===== src/rtl/gray_pkg.sv =====
// Shared definitions for the Gray-code tracker: FSM state encoding and a
// width-agnostic Gray-to-binary helper.
package gray_pkg;

    localparam int unsigned GRAY_MAX_W = 64;

    typedef logic [0:0] state_t;

    localparam logic [0:0] ST_IDLE  = 1'b0;
    localparam logic [0:0] ST_TRACK = 1'b1;

    // Zero-extended input decodes correctly for any width <= GRAY_MAX_W,
    // because each binary bit is the XOR of all Gray bits at or above it.
    function automatic logic [GRAY_MAX_W-1:0] gray2bin(input logic [GRAY_MAX_W-1:0] g);
        logic [GRAY_MAX_W-1:0] b;
        b = g;
        for (int unsigned i = 1; i < GRAY_MAX_W; i++) begin
            b = b ^ (g >> i);
        end
        return b;
    endfunction

endpackage


===== src/rtl/gray_to_binary.sv =====
// Purely combinational WIDTH-bit Gray-to-binary decoder.
// Ports:
//   gray  in   WIDTH  Gray-coded word
//   bin   out  WIDTH  binary decode (combinational)
module gray_to_binary
    import gray_pkg::*;
#(
    parameter int unsigned WIDTH = 4
) (
    input  logic [WIDTH-1:0] gray,
    output logic [WIDTH-1:0] bin
);

    always_comb begin
        bin = WIDTH'(gray2bin(GRAY_MAX_W'(gray)));
    end

endmodule


===== src/rtl/gray_to_binary_tracker.sv =====
// Samples a Gray-coded position word, decodes it, checks each sample for a
// legal single step against the previous one, tracks direction and keeps a
// signed multi-turn position count plus a saturating step-error count.
// Optional macro GRAY_SYNC_EN: gray_in and sample_en pass a 2-flop
// synchronizer stage first (latency 3 clk instead of 1).
// Ports:
//   clk, rst    clock, asynchronous active-high reset
//   clr         sync clear of position/err_cnt, FSM back to IDLE
//   gray_in     Gray-coded input word
//   sample_en   capture gray_in this cycle
//   bin_out     registered binary of last accepted sample
//   bin_valid   1-cycle pulse when bin_out updates
//   dir         last legal step direction (1=up)
//   step_err    1-cycle pulse on an illegal jump
//   position    signed accumulated step count (wraps)
//   err_cnt     saturating count of step errors
module gray_to_binary_tracker
    import gray_pkg::*;
#(
    parameter int unsigned WIDTH = 4,
    parameter int unsigned POS_W = 16,
    parameter int unsigned ERR_W = 8
) (
    input  logic             clk,
    input  logic             rst,
    input  logic             clr,
    input  logic [WIDTH-1:0] gray_in,
    input  logic             sample_en,
    output logic [WIDTH-1:0] bin_out,
    output logic             bin_valid,
    output logic             dir,
    output logic             step_err,
    output logic [POS_W-1:0] position,
    output logic [ERR_W-1:0] err_cnt
);

    logic [WIDTH-1:0] gray_s;
    logic             en_s;

`ifdef GRAY_SYNC_EN
    // Two-flop synchronizer; the enable travels alongside so it stays aligned.
    logic [WIDTH-1:0] gray_m;
    logic             en_m;

    always_ff @(posedge clk or posedge rst) begin
        if (rst) begin
            gray_m <= '0;
            gray_s <= '0;
            en_m   <= 1'b0;
            en_s   <= 1'b0;
        end else begin
            gray_m <= gray_in;
            gray_s <= gray_m;
            en_m   <= sample_en;
            en_s   <= en_m;
        end
    end
`else
    always_comb begin
        gray_s = gray_in;
        en_s   = sample_en;
    end
`endif

    logic [WIDTH-1:0] dec;
    logic [WIDTH-1:0] delta;

    gray_to_binary #(.WIDTH(WIDTH)) u_dec (
        .gray (gray_s),
        .bin  (dec)
    );

    state_t           state_q, state_d;
    logic [WIDTH-1:0] prev_q, prev_d;
    logic [WIDTH-1:0] bin_d;
    logic             valid_d;
    logic             dir_d;
    logic             err_d;
    logic [POS_W-1:0] pos_d;
    logic [ERR_W-1:0] cnt_d;

    // Modular difference: +1 and -1 (all-ones) cover the wrap cases naturally.
    always_comb begin
        delta = dec - prev_q;
    end

    // State and output registers.
    always_ff @(posedge clk or posedge rst) begin
        if (rst) begin
            state_q   <= ST_IDLE;
            prev_q    <= '0;
            bin_out   <= '0;
            bin_valid <= 1'b0;
            dir       <= 1'b0;
            step_err  <= 1'b0;
            position  <= '0;
            err_cnt   <= '0;
        end else begin
            state_q   <= state_d;
            prev_q    <= prev_d;
            bin_out   <= bin_d;
            bin_valid <= valid_d;
            dir       <= dir_d;
            step_err  <= err_d;
            position  <= pos_d;
            err_cnt   <= cnt_d;
        end
    end

    // Next-state and next-output logic; clr wins over a coincident sample.
    always_comb begin
        state_d = state_q;
        prev_d  = prev_q;
        bin_d   = bin_out;
        valid_d = 1'b0;
        dir_d   = dir;
        err_d   = 1'b0;
        pos_d   = position;
        cnt_d   = err_cnt;

        if (clr) begin
            state_d = ST_IDLE;
            pos_d   = '0;
            cnt_d   = '0;
        end else if (en_s) begin
            prev_d  = dec;
            bin_d   = dec;
            valid_d = 1'b1;
            case (state_q)
                ST_IDLE: begin
                    state_d = ST_TRACK;
                end
                ST_TRACK: begin
                    if (delta == '0) begin
                        // repeated position: nothing to accumulate
                    end else if (delta == WIDTH'(1)) begin
                        pos_d = position + POS_W'(1);
                        dir_d = 1'b1;
                    end else if (delta == '1) begin
                        pos_d = position - POS_W'(1);
                        dir_d = 1'b0;
                    end else begin
                        err_d = 1'b1;
                        if (err_cnt != '1) begin
                            cnt_d = err_cnt + ERR_W'(1);
                        end
                    end
                end
                default: begin
                    state_d = ST_IDLE;
                end
            endcase
        end
    end

endmodule

===== config.mk =====
export PLATFORM = asap7
export DESIGN_NAME = gray_to_binary_tracker
export DESIGN_NICKNAME = d
export VERILOG_FILES = /design/src/rtl/gray_pkg.sv /design/src/rtl/gray_to_binary.sv /design/src/rtl/gray_to_binary_tracker.sv
export SDC_FILE = /design/constraint.sdc
export NUM_CORES = 1
export LEC_CHECK = 0
export BUFFER_PORTS_ARGS = -buffer_cell BUFx3_ASAP7_75t_R
export CORE_AREA = 1 1 11 12.2
export CORNER = TC
export DETAILED_ROUTE_END_ITERATION = 12
export DIE_AREA = 0 0 12 13.2
export PLACE_DENSITY = 0.65
export SLEW_MARGIN = 20
export SYNTH_ARGS = -nofsm -noshare
export SYNTH_HDL_FRONTEND = slang
export SYNTH_HIERARCHICAL = 1
export SYNTH_MINIMUM_KEEP_SIZE = 0
export SYNTH_SLANG_ARGS = --single-unit

===== constraint.sdc =====
# times in ps, capacitances in fF
create_clock -name clk -period 480 [get_ports clk]
set_input_delay 0 -clock clk [delete_from_list [all_inputs] [get_ports clk]]
set_output_delay 0 -clock clk [all_outputs]
set_load 1 [all_outputs]

== Yosys cells after proc, flatten, opt, wreduce, memory -nomap -nowiden ==
Cells that the tools add are included.
Word-level totals
  bits in registers: 32
  input bits: 8
  output and inout bits: 31
  logic and storage cells: 57
Operators by class
  $add $sub $neg: 4
  equality and inequality tests: 6
  mux-type cells: 25
  bitwise logic cells: 5
  reductions and logical operators: 10
Operators by type and width (count)
  16-bit two-way mux: 6
  8-bit two-way mux: 7
  16-bit by 1-bit adder with 16-bit output, second input constant: 1
  16-bit by 1-bit subtractor with 16-bit output, second input constant: 1
  1-bit two-way mux: 12
  8-bit by 1-bit adder with 8-bit output, second input constant: 1
  8-bit inequality test, second input constant: 1
  2-bit nonzero test: 4
  2-bit inequality test, second input constant: 3
  6-bit AND reduction: 1
  5-bit AND reduction: 1
  4-bit by 1-bit == test with 1-bit output, second input constant: 1
  4-bit == test, second input constant: 1
  4-bit logical NOT: 1
  4-bit AND reduction: 1
  4-bit subtractor: 1
  4-bit by 1-bit XOR with 4-bit output: 1
  4-bit by 2-bit XOR with 4-bit output: 1
  4-bit by 3-bit XOR with 4-bit output: 1
  3-bit nonzero test: 1
  1-bit NOT: 2
  2-bit AND reduction: 1

== Logic depth before layout (Yosys ltp) ==
Gate-level depths: netlist of run 1.
  depth after elaboration: 11
  gate-level depth with buffers: 17
  gate-level depth less buffers: 16

== Modules after synthesis ==
Netlist of run 1, hierarchy kept.
Modules (own cells, without submodules)
  gray_to_binary_tracker: instances 1, cells each 274, area an instance 35.634 sq um, seq. area each 12.131 sq um
  gray_to_binary: instances 1, cells each 5, area an instance 0.744 sq um, seq. area each 0.000 sq um

== Worst setup path after synthesis of run 1 ==
No wires, ideal clock.
  path type: input to register
  from: in gray_in[3]
  to: reg position[10]
  library setup time: 24.8 ps
  data arrival time: 509.9 ps
  data required time: 455.2 ps
  slack: -54.7 ps
  cell stages on the path: 15
  buffers on the path: 1
  cell sequence: XOR2x2 -> XNOR2x1 -> OR2x2 -> FAx1 -> AND3x4 -> AND2x4 -> INVx2 -> BUFx6f -> FAx1 -> OR4x1 -> AND3x1 -> OR4x1 -> OA21x2 -> OR3x1 -> OAI21x1
On the way
  elaborated cells on any way between the ends: 15
  classes of those cells: add/sub: 1; eq/ne: 3; mux: 5; bitwise: 3; reduce/logical: 3
RTL lines
  start, declared: line gray_to_binary_tracker.sv:27  | input logic [WIDTH-1:0] gray_in,
  4-bit by 1-bit XOR with 4-bit output *: line gray_pkg.sv:18  | b = b ^ (g >> i);
  named net dec[0]: line gray_to_binary_tracker.sv:65  | logic [WIDTH-1:0] dec;
  4-bit subtractor *: line gray_to_binary_tracker.sv:84  | delta = dec - prev_q;
  4-bit by 1-bit == test with 1-bit output: line gray_to_binary_tracker.sv:136  | end else if (delta == WIDTH'(1)) begin
  16-bit two-way mux: line gray_to_binary_tracker.sv:136
  16-bit two-way mux: line gray_to_binary_tracker.sv:134  | if (delta == '0) begin
  16-bit two-way mux: line gray_to_binary_tracker.sv:129  | case (state_q)
  16-bit two-way mux: line gray_to_binary_tracker.sv:125  | end else if (en_s) begin
  16-bit two-way mux: line gray_to_binary_tracker.sv:121  | if (clr) begin
  end signal, assigned: line gray_to_binary_tracker.sv:105  | position <= pos_d;
  end, declared: line gray_to_binary_tracker.sv:33  | output logic [POS_W-1:0] position,
The timed path passes the listed nets; every way through them passes the cells marked *. The select of a mux whose other input is x is not followed.
A chain may end at the register's enable or synchronous reset.

== Worst setup path in the final report of run 1 ==
  from: reg prev_q[0]
  to: reg position[10]
On the way
  cells in the longest elaborated chain, start to end: 7
  elaborated cells on any way between the ends: 12
  classes of those cells: add/sub: 1; eq/ne: 3; mux: 5; reduce/logical: 3
RTL lines
  start, declared: line gray_to_binary_tracker.sv:74  | logic [WIDTH-1:0] prev_q, prev_d;
  start signal, assigned: line gray_to_binary_tracker.sv:100  | prev_q <= prev_d;
  4-bit subtractor *: line gray_to_binary_tracker.sv:84
  4-bit by 1-bit == test with 1-bit output: line gray_to_binary_tracker.sv:136
  16-bit two-way mux: line gray_to_binary_tracker.sv:136
  16-bit two-way mux: line gray_to_binary_tracker.sv:134
  16-bit two-way mux: line gray_to_binary_tracker.sv:129
  16-bit two-way mux: line gray_to_binary_tracker.sv:125
  16-bit two-way mux: line gray_to_binary_tracker.sv:121
Every way passes the cells marked *; elsewhere a longest branch is shown, timed or not. The select of a mux whose other input is x is not followed.

==> run_results.csv, run 1 <==
group,metric,value,unit
grt,grt_max_degree,33,
power_and_ir_drop,power_density,7030,nW/um^2
synthesis,synth_compound_area_share,19.6,%
worst_setup_path,crit_family,"simple AND/OR/NAND/NOR gates",
layout,final_layout_size_suffix_gt1_share,35.6,%
floorplan,die_h,13.2,um
place,place_area,43.6,um^2
floorplan,die_w,12,um
power_and_ir_drop,total_leakage_power,38.7,nW
synthesis,avgSynthCellArea,0.130,um^2
min_path,min_path_type,"in2reg",
synthesis,yosysTopAreaCell,"DFFASRHQNx1",
place,hpwl,605,um
clock_network,postCtsSetupBuffers,0,
outcome,status,"finished clean",
route,wl,804,um
floorplan,dieArea,158,um^2
floorplan,coreArea,110,um^2
worst_setup_path,startpoint_type,"flop",
sta,fin_skew,4.10,ps
floorplan,rows,41,
layout,areaGrowthSynthToFinish,24.4,%
clock_network,clk_root_buffer_cell,"BUFx4",
worst_setup_path,worstPathCellList,"OR2x2, FAx1, XNOR2x1, XNOR2x2, AND3x4, AND2x4, INVx5, FAx1, OR4x1, AND3x1, OR4x1, OA21x2, OR3x1, OAI21x1",
route,drt_iter0_markers,98,
synthesis,synth-simple-area-share,26.5,%
clock_network,cts_tree,"built",
worst_setup_path,required,514,ps
run,max_cap_viol_count,0,
synthesis,synth-main-ff-cell,"DFFASRHQNx1",
worst_setup_path,crit_path_max_incr_delay,63,ps
worst_setup_path,end_kind,"flop",
synthesis,ys_seq_area_share,33.3,%
sta,fmax,2160,MHz
sta,slew_headroom,66.1,%
grt,grt_use_total,6.22,%
worst_setup_path,cpMaxStageDelayCell,"DFFASRHQNx1",
clock_network,clk_latency,56,ps
synthesis,synth_xor_area_share,10.3,%
synthesis,synth_most_common_cell,"INVx1",
synthesis,synth_cells,279,
route,first_pass_iters,4,
sta,maxSlewViolCount,0,
route,vias,2918,
route,ant_nets,0,
worst_setup_path,critPathBufInv,1,
worst_setup_path,path_class,"reg2reg",
synthesis,ys_ff_latch,32,
layout,postLayoutCoreUtil,41.2,%
sta,rsz0062_at_grt,"false",
route,routedWlPerCell,1.79,um
sta,finalSetupViolCount,0,
place,io_buffer_count,38,
synthesis,synth_common_cells,"INVx1 (42), DFFASRHQNx1 (32), AND3x1 (19)",
sta,worst_pin_slew,109,ps
layout,antenna_cells,0,
clock_network,clk_pin_slew,22,ps
grt,grt_pass1_vias,2840,
clock_network,cts_resized,0,
worst_setup_path,crit_path_max_fanout,4,
synthesis,synth_cell_type_count,38,
clock_network,numCtsBuffers,5,
synthesis,yosys.area.top_type_share,33.3,%
power_and_ir_drop,p_total,0.000318,W
place,gp_congestion,0.553,
grt,grt_first_pass_wirelength,1320,um
clock_network,holdBufCountCts,12,
grt,grt_overflow,0,
power_and_ir_drop,ir_drop,1.76,mV
clock_network,clock-sinks,32,
synthesis,synth_area,36.4,um^2
synthesis,yosysWarnings,33,
sta,period_minus_slack,462,ps
clock_network,htree_levels,2,
sta,period_share,96.3,%
clock_network,clockBufferDepth,2,
layout,final_nets,377,
synthesis,synth-async-reset-ratio,100,%
sta,finalHoldViolations,0,
floorplan,io_pins,39,
synthesis,synth_fa_ha_area_share,1.12,%
worst_setup_path,arrival,497,ps
floorplan,start_util,33.1,%
route,drc,0,
layout,design_area,45.3,um^2
synthesis,synth_comb_area_leader,"simple AND/OR/NAND/NOR gates",
synthesis,synthTopCellsByArea,"DFFASRHQNx1 (33%), XNOR2x2 (6.2%), INVx1 (5.1%), OR4x1 (4.8%), AND3x1 (4.6%)",
route,viasPerCell,6.48,
[power by group]
| group | switching, W | internal (W) |
|---|---|---|
| sequential | 0.00000983 | 0.0000595 |
| combinational | 0.0000940 | 0.0000972 |
| clock | 0.0000288 | 0.0000288 |
| total | 0.000133 | 0.000185 |
[layout by cell type, fill, tap and decap left out, drive strengths merged, types with 8 or more instances in the layout]
| master | netlist | final |
|---|---|---|
| BUF | 16 | 73 |
| INV | 44 | 45 |
| DFFASRHQN | 32 | 32 |
| TIEHI | 1 | 32 |
| AND3 | 20 | 20 |
| XNOR2 | 18 | 18 |
| OR4 | 17 | 17 |
| AND2 | 15 | 15 |
| AO21 | 14 | 14 |
| OA21 | 13 | 13 |
| OAI21 | 12 | 12 |
| NAND2 | 10 | 10 |
| OR3 | 10 | 10 |
| AOI21 | 8 | 8 |
[tightest hold or removal path, cell delays in order]
cell and delay [ps]:
BUFx2 15, BUFx3 21, AO21x1 21, OA21x2 16
[per-layer routing]
layer / global-route usage (%) / wire (um) / vias to the layer above
M3: 13.9 / 443 / 131
M4: 2.08 / 56 / 22
M1: - / - / 1108
M2: 12.9 / 292 / 1657
M5: 1.10 / 11 / 0
M6: 0 / 0 / 0
M7: 0 / 0 / -
[logic make-up after synthesis]
group                      Yosys count
DFF                                 32
AOI/OAI and AO/OA                   63
xor gates and xnor gates            23
other                                1
adders and majority gates            2
buffers and inverters               60
and+or+nand+nor                     98
[path summary, 6_finish.rpt]
kind	from	depth (start not counted)	end	slack, ps
max in group asynchronous	rst	5	position[14]	441
min	sample_en	4	prev_q[2]	2
min in group asynchronous	rst	5	err_cnt[5]	11
max	prev_q[0]	14	position[10]	18
max reg2reg	prev_q[0]	14	position[10]	18
min reg2reg	dir	2	dir	70
[registers in the layout, indices dropped and copies added, names as in the netlist]
signal / flops
dir: 1
step_err: 1
bin_valid: 1
position: 16
prev_q: 4
err_cnt: 8
state_q: 1
[stage by stage]
stage / setup TNS (ps) / worst slack (ps) / hold WS [ps] / instances
5_1_grt: 0 / 0.522 / 1.53 / 450
4_1_cts: 0 / 18.7 / 1.20 / 450
3_3_place_gp: 0 / 7.26 / 13.3 / 430
2_1_floorplan: -176 / -46.0 / -5.39 / 310
6_report: 0 / 17.9 / 2.23 / 450
3_5_place_dp: 0 / 2.37 / 13.4 / 430
[layout make-up]
cell class	instances	area, um^2
fill	602	64.7
multi-input combinational	186	20.9
sequential	32	12.1
timing repair buffer	66	5.60
tap	82	2.39
inverter	44	2.00
tie	32	1.40
clock buffer	7	0.758
clock inverter	1	0.0875
(Power assumes the default switching activity.)
==> run 2: changes to the inputs <==
--- a/config.mk
+++ b/config.mk
@@ -11,6 +11,7 @@
 export DETAILED_ROUTE_END_ITERATION = 12
 export DIE_AREA = 0 0 12 13.2
 export PLACE_DENSITY = 0.65
+export RECOVER_POWER = 100
 export SLEW_MARGIN = 20
 export SYNTH_ARGS = -nofsm -noshare
 export SYNTH_HDL_FRONTEND = slang
==> constraint.sdc (replaced) <==
# times in ps, capacitances in fF
create_clock -name clk -period 480 [get_ports clk]
set_input_delay 48 -clock clk [delete_from_list [all_inputs] [get_ports clk]]
set_output_delay 48 -clock clk [all_outputs]
set_load 1 [all_outputs]
==> run 2 against run 1 <==
Non-clock buffer count is 3 lower. Sequential power about the same. Via count shrank 2.1%. Cell area shrank 1.6%. Largest cell class unchanged.
==> run_results.csv, run 2 (same netlist as run 1, synthesis figures left out) <==
group,metric,value,unit
clock_network,cts_resized,0,
clock_network,htree_levels,2,
worst_setup_path,startpoint_type,"input port",
layout,final_nets,374,
layout,fill_cells,596,
worst_setup_path,worstPathCellList,"BUFx3, XOR2x2, XNOR2x1, OR2x2, FAx1, XNOR2x1, XNOR2x2, AND3x1, AND2x4, INVx5, FAx1, AND3x1, AND4x1, AND4x1, OA21x2, XNOR2x2, AND2x2",
layout,largest_reg_flops,16,
layout,postLayoutCoreUtil,40.5,%
clock_network,cts_tree,"built",
min_path,min_path_type,"in2reg",
sta,fin_ws,21.8,ps
sta,finalSetupViolCount,0,
place,io_buffer_count,38,
layout,design_area,44.5,um^2
layout,areaGrowthSynthToFinish,22.4,%
sta,fmax,2180,MHz
route,viasPerCell,6.39,
grt,grt_first_pass_wirelength,1300,um
floorplan,coreArea,110,um^2
place,place_ws,-40.7,ps
worst_setup_path,crit_path_max_fanout,4,
power_and_ir_drop,total_leakage_power,36.7,nW
floorplan,start_util,33.1,%
clock_network,clk_root_buffer_cell,"BUFx4",
clock_network,clock-sinks,32,
floorplan,die_h,13.2,um
floorplan,die_w,12,um
worst_setup_path,cpMaxStageDelayCell,"XOR2x2",
sta,maxSlewViolCount,0,
route,vias,2856,
sta,rsz0062_at_grt,"false",
sta,period_share,95.5,%
layout,layout.cells.most_common_list,"INVx1 (43), BUFx2 (42), DFFASRHQNx1 (32), TIEHIx1 (32), BUFx3 (21)",
grt,grt_overflow,0,
power_and_ir_drop,p_total,0.000320,W
worst_setup_path,required,518,ps
floorplan,dieArea,158,um^2
worst_setup_path,arrival,497,ps
grt,grt_use_total,6.14,%
floorplan,rows,41,
worst_setup_path,end_kind,"flop",
sta,worst_hold_slack,18.1,ps
sta,finalHoldViolations,0,
route,drt_iter0_markers,80,
clock_network,clockBufferDepth,2,
sta,fin_skew,3.19,ps
sta,slew_headroom,55.0,%
worst_setup_path,crit_family,"simple AND/OR/NAND/NOR gates",
layout,reg_top3,"position x16, err_cnt x8, prev_q x4",
route,first_pass_iters,4,
route,ant_nets,0,
outcome,status,"finished clean",
place,gp_congestion,0.548,
power_and_ir_drop,power_density,7190,nW/um^2
route,routedWlPerCell,1.76,um
sta,worst_pin_slew,144,ps
route,wl,786,um
layout,antenna_cells,0,
layout,final_layout_size_suffix_gt1_share,34.5,%
layout,regMostFlops,"position",
run,max_cap_viol_count,0,
power_and_ir_drop,ir_drop,1.90,mV
floorplan,io_pins,39,
grt,grt_max_degree,33,
clock_network,numCtsBuffers,5,
clock_network,clk_latency,55,ps
worst_setup_path,crit_path_max_incr_delay,39,ps
clock_network,clk_pin_slew,21,ps
sta,period_minus_slack,458,ps
layout,final_common_cell,"INVx1",
worst_setup_path,critPathBufInv,2,
worst_setup_path,path_class,"in2reg",
grt,grt_pass1_vias,2734,
clock_network,postCtsSetupBuffers,0,
place,hpwl,604,um
place,place_area,44.3,um^2
route,drc,0,
[run 2: what timing repair did]
action,CTS,global route
hold buffers,1,0
hold endpoints to repair,2,0
endpoints found under the setup margin,0,0
[run 2: path summary, 6_finish.rpt]
kind	startpoint	to	slack [ps]	cells after the start
hold reg to reg	err_cnt[7]	err_cnt[7]	62	1
hold / removal	clr	err_cnt[7]	18	3
setup / recovery	gray_in[3]	position[12]	22	17
setup reg to reg	prev_q[0]	position[12]	23	14
max in group asynchronous	rst	position[15]	410	3
min in group asynchronous	rst	err_cnt[5]	39	3
[run 2: final cells by class]
class	instances	area [um^2]	share of cell area, %
clock inverter	1	0.0729	0.164
tap	82	2.39	5.37
multi-input combinational	186	20.8	46.7
tie	32	1.40	3.14
sequential	32	12.1	27.2
clock buffer	7	0.860	1.93
inverter	44	1.98	4.45
timing repair buffer	63	4.90	11.0
[run 2: report_power, final]
| part | leakage (nW) | switching (W) | total, W | internal (W) |
|---|---|---|---|---|
| combinational | 30.8 | 0.0000923 | 0.000189 | 0.0000965 |
| sequential | 4.78 | 0.00000985 | 0.0000694 | 0.0000596 |
| clock | 1.15 | 0.0000285 | 0.0000620 | 0.0000335 |
| total | 36.7 | 0.000131 | 0.000320 | 0.000190 |
[run 2: stage by stage]
stage / cells / setup TNS (ps)
2_1_floorplan: 310 / -455
3_3_place_gp: 438 / -138
3_5_place_dp: 438 / -162
4_1_cts: 447 / 0
5_1_grt: 447 / 0
6_report: 447 / 0
[run 2: layer usage]
| metal | track usage, % | up-vias | wire length (um) |
|---|---|---|---|
| M7 | 0 | - | 0 |
| M6 | 0 | 0 | 0 |
| M5 | 1.12 | 0 | 11 |
| M4 | 1.66 | 23 | 57 |
| M3 | 13.6 | 146 | 428 |
| M2 | 13.3 | 1586 | 289 |
| M1 | - | 1101 | - |
[run 2: tightest hold or removal path: cells and delay by family]
kind	cells	cell delay, ps
AOI/OAI and AO/OA	1	9
buffers and inverters	2	32
==> run 3: changes to the inputs <==
--- a/config.mk
+++ b/config.mk
@@ -8,9 +8,10 @@
 export BUFFER_PORTS_ARGS = -buffer_cell BUFx3_ASAP7_75t_R
 export CORE_AREA = 1 1 11 12.2
 export CORNER = TC
+export CTS_BUF_LIST = BUFx2_ASAP7_75t_R
 export DETAILED_ROUTE_END_ITERATION = 12
 export DIE_AREA = 0 0 12 13.2
-export PLACE_DENSITY = 0.65
+export PLACE_DENSITY = 0.63
 export RECOVER_POWER = 100
 export SLEW_MARGIN = 20
 export SYNTH_ARGS = -nofsm -noshare
==> constraint.sdc (replaced) <==
# times in ps, capacitances in fF
create_clock -name clk -period 460 [get_ports clk]
set_input_delay 92 -clock clk [delete_from_list [all_inputs] [get_ports clk]]
set_output_delay 92 -clock clk [all_outputs]
set_load 1 [all_outputs]
==> run 3 against run 2 <==
The flow now finishes with violations (negative setup slack). Utilization rose by 1.1 points. Via count rose by 2.5%. Setup slack got worse by 66 ps. Sequential power rose by 3.9%. Largest cell class unchanged. Non-clock buffer count rose by 10. Critical path type unchanged. Combinational power rose by 11%. Sequential share of layout area fell by 0.73 points. Critical endpoint is now position[10]. Critical path depth did not move. Final cell count rose by 2.2%. Worst hold slack improved by 23 ps.
==> run_results.csv, run 3 (same netlist as run 1, synthesis figures left out) <==
group,metric,value,unit
power_and_ir_drop,combPwrFrac,63.5,%
worst_setup_path,required,493,ps
sta,rsz0062_at_grt,"true",
sta,fmax,1980,MHz
layout,final_nets,384,
layout,final_cells,457,
layout,regArea,12.1,um^2
layout,fill_cells,603,
layout,final_common_cell,"INVx1",
power_and_ir_drop,seqPwrFrac,21.8,%
floorplan,rows,41,
floorplan,coreArea,110,um^2
place,place_area,45.2,um^2
layout,areaGrowthSynthToFinish,25.8,%
power_and_ir_drop,switching_share,43.7,%
clock_network,numCtsBuffers,5,
route,wl,816,um
sta,period_share,110,%
clock_network,clk_pin_slew,39,ps
power_and_ir_drop,internal-power,0.000186,W
grt,grt_first_pass_wirelength,1350,um
layout,postLayoutCoreUtil,41.6,%
clock_network,clockBufferDepth,2,
sta,maxSlewViolCount,0,
clock_network,clk_root_buffer_cell,"BUFx2",
worst_setup_path,end_kind,"flop",
power_and_ir_drop,power_density,7240,nW/um^2
route,vias,2928,
layout,antenna_cells,0,
place,io_buffer_count,38,
sta,fin_ws,-44.4,ps
place,gp_congestion,0.550,
min_path,min_path_type,"in2reg",
sta,period_minus_slack,504,ps
power_and_ir_drop,clockPowerShare,14.8,%
route,drt_iter0_markers,42,
grt,grt_use_total,6.32,%
clock_network,cts_tree,"built",
worst_setup_path,crit_path_max_fanout,4,
clock_network,holdBufCountCts,0,
layout,design_area,45.8,um^2
power_and_ir_drop,p_sw,0.000145,W
worst_setup_path,arrival,537,ps
clock_network,clk_latency,55,ps
clock_network,clock-sinks,32,
floorplan,start_util,33.1,%
power_and_ir_drop,p_total,0.000331,W
floorplan,die_h,13.2,um
worst_setup_path,path_class,"in2reg",
floorplan,die_w,12,um
place,hpwl,631,um
route,drc,0,
sta,finalHoldViolations,0,
sta,slew_headroom,45.6,%
route,routedWlPerCell,1.79,um
layout,multiInputGateArea,21.0,um^2
power_and_ir_drop,total_leakage_power,39.3,nW
route,viasPerCell,6.41,
floorplan,dieArea,158,um^2
outcome,violations,"negative setup slack",
run,max_cap_viol_count,0,
route,ant_nets,0,
sta,worst_hold_slack,40.8,ps
floorplan,io_pins,39,
clock_network,htree_levels,2,
outcome,status,"finished with violations",
layout,final_layout_size_suffix_gt1_share,36.8,%
power_and_ir_drop,ir_drop,2.05,mV
worst_setup_path,startpoint_type,"input port",
place,dp.cells,448,
layout,reg_top3,"position x16, err_cnt x8, prev_q x4",
route,first_pass_iters,3,
grt,grt_max_degree,24,
layout,layout.cells.most_common_list,"INVx1 (43), BUFx2 (42), DFFASRHQNx1 (32), TIEHIx1 (32), BUFx3 (31)",
layout,regMostFlops,"position",
sta,fin_skew,5.78,ps
grt,grt_overflow,0,
layout,largest_reg_flops,16,
sta,finalSetupViolCount,5,
grt,grt_pass1_vias,2859,
sta,worst_pin_slew,174,ps
[run 3: cell count changes in the layout (fill, tap and decap cells not counted), sizes merged]
cell / previous run / this run
BUF: 70 / 78
INV: 45 / 47
[run 3: worst max-delay path: stages]
cell and delay, ps:
BUFx4f 13, XNOR2x2 35, XNOR2x1 23, OR2x2 27
FAx1 28, XNOR2x1 29, XNOR2x2 40, AND3x4 25
AND2x4 22, INVx5 8, FAx1 27, OR4x1 45
AND3x1 24, OR4x1 38, OA21x2 21, OR3x1 31
OAI21x1 9
[run 3: path summary, 6_finish.rpt]
| kind | start | to | slack [ps] | cells past startpoint |
|---|---|---|---|---|
| setup / recovery | gray_in[0] | position[10] | -44 | 17 |
| hold / removal | clr | err_cnt[5] | 41 | 2 |
| setup reg to reg | prev_q[0] | position[10] | -6 | 14 |
| hold reg to reg | err_cnt[7] | err_cnt[7] | 59 | 1 |
| max in group asynchronous | rst | position[6] | 280 | 3 |
| min in group asynchronous | rst | err_cnt[1] | 72 | 2 |
[run 3: power groups by stage]
stage                     Clock [W]  Sequential (W)  Combinational [W]
after detailed placement          0       0.0000742           0.000211
after global routing      0.0000526       0.0000729           0.000220
after CTS                 0.0000499       0.0000722           0.000212
final                     0.0000490       0.0000721           0.000210
after global placement            0       0.0000740           0.000209
after floorplan                   0       0.0000696           0.000167
[run 3: final cells by class]
type	instances	share of cell area, %
sequential	32	26.5
inverter	44	4.33
tie	32	3.06
clock buffer	5	0.797
timing repair buffer	73	13.6
multi-input combinational	186	45.9
tap	82	5.23
clock inverter	3	0.605
[run 3: repair_timing]
item | CTS | global route
gates resized for setup | 8 | 1
pin swaps | 13 | 8
cloned | 0 | 0
setup buffers | 0 | 2
endpoints found under the setup margin | 5 | 7
[run 3: layer usage]
layer	track usage, %	routed length [um]	part of all wire (%)
M5	1.35	15	1.8
M7	0	0	0
M3	14.1	446	55
M4	1.73	53	6.5
M6	0	0	0
M2	13.3	299	37
[run 3: metrics by stage]
stage / setup TNS, ps / setup WS (ps)
CTS: -177 / -43.8
detailed placement: -1250 / -106
floorplan: -1155 / -157
finish: -185 / -44.4
global route: -241 / -54.2
global placement: -1170 / -101
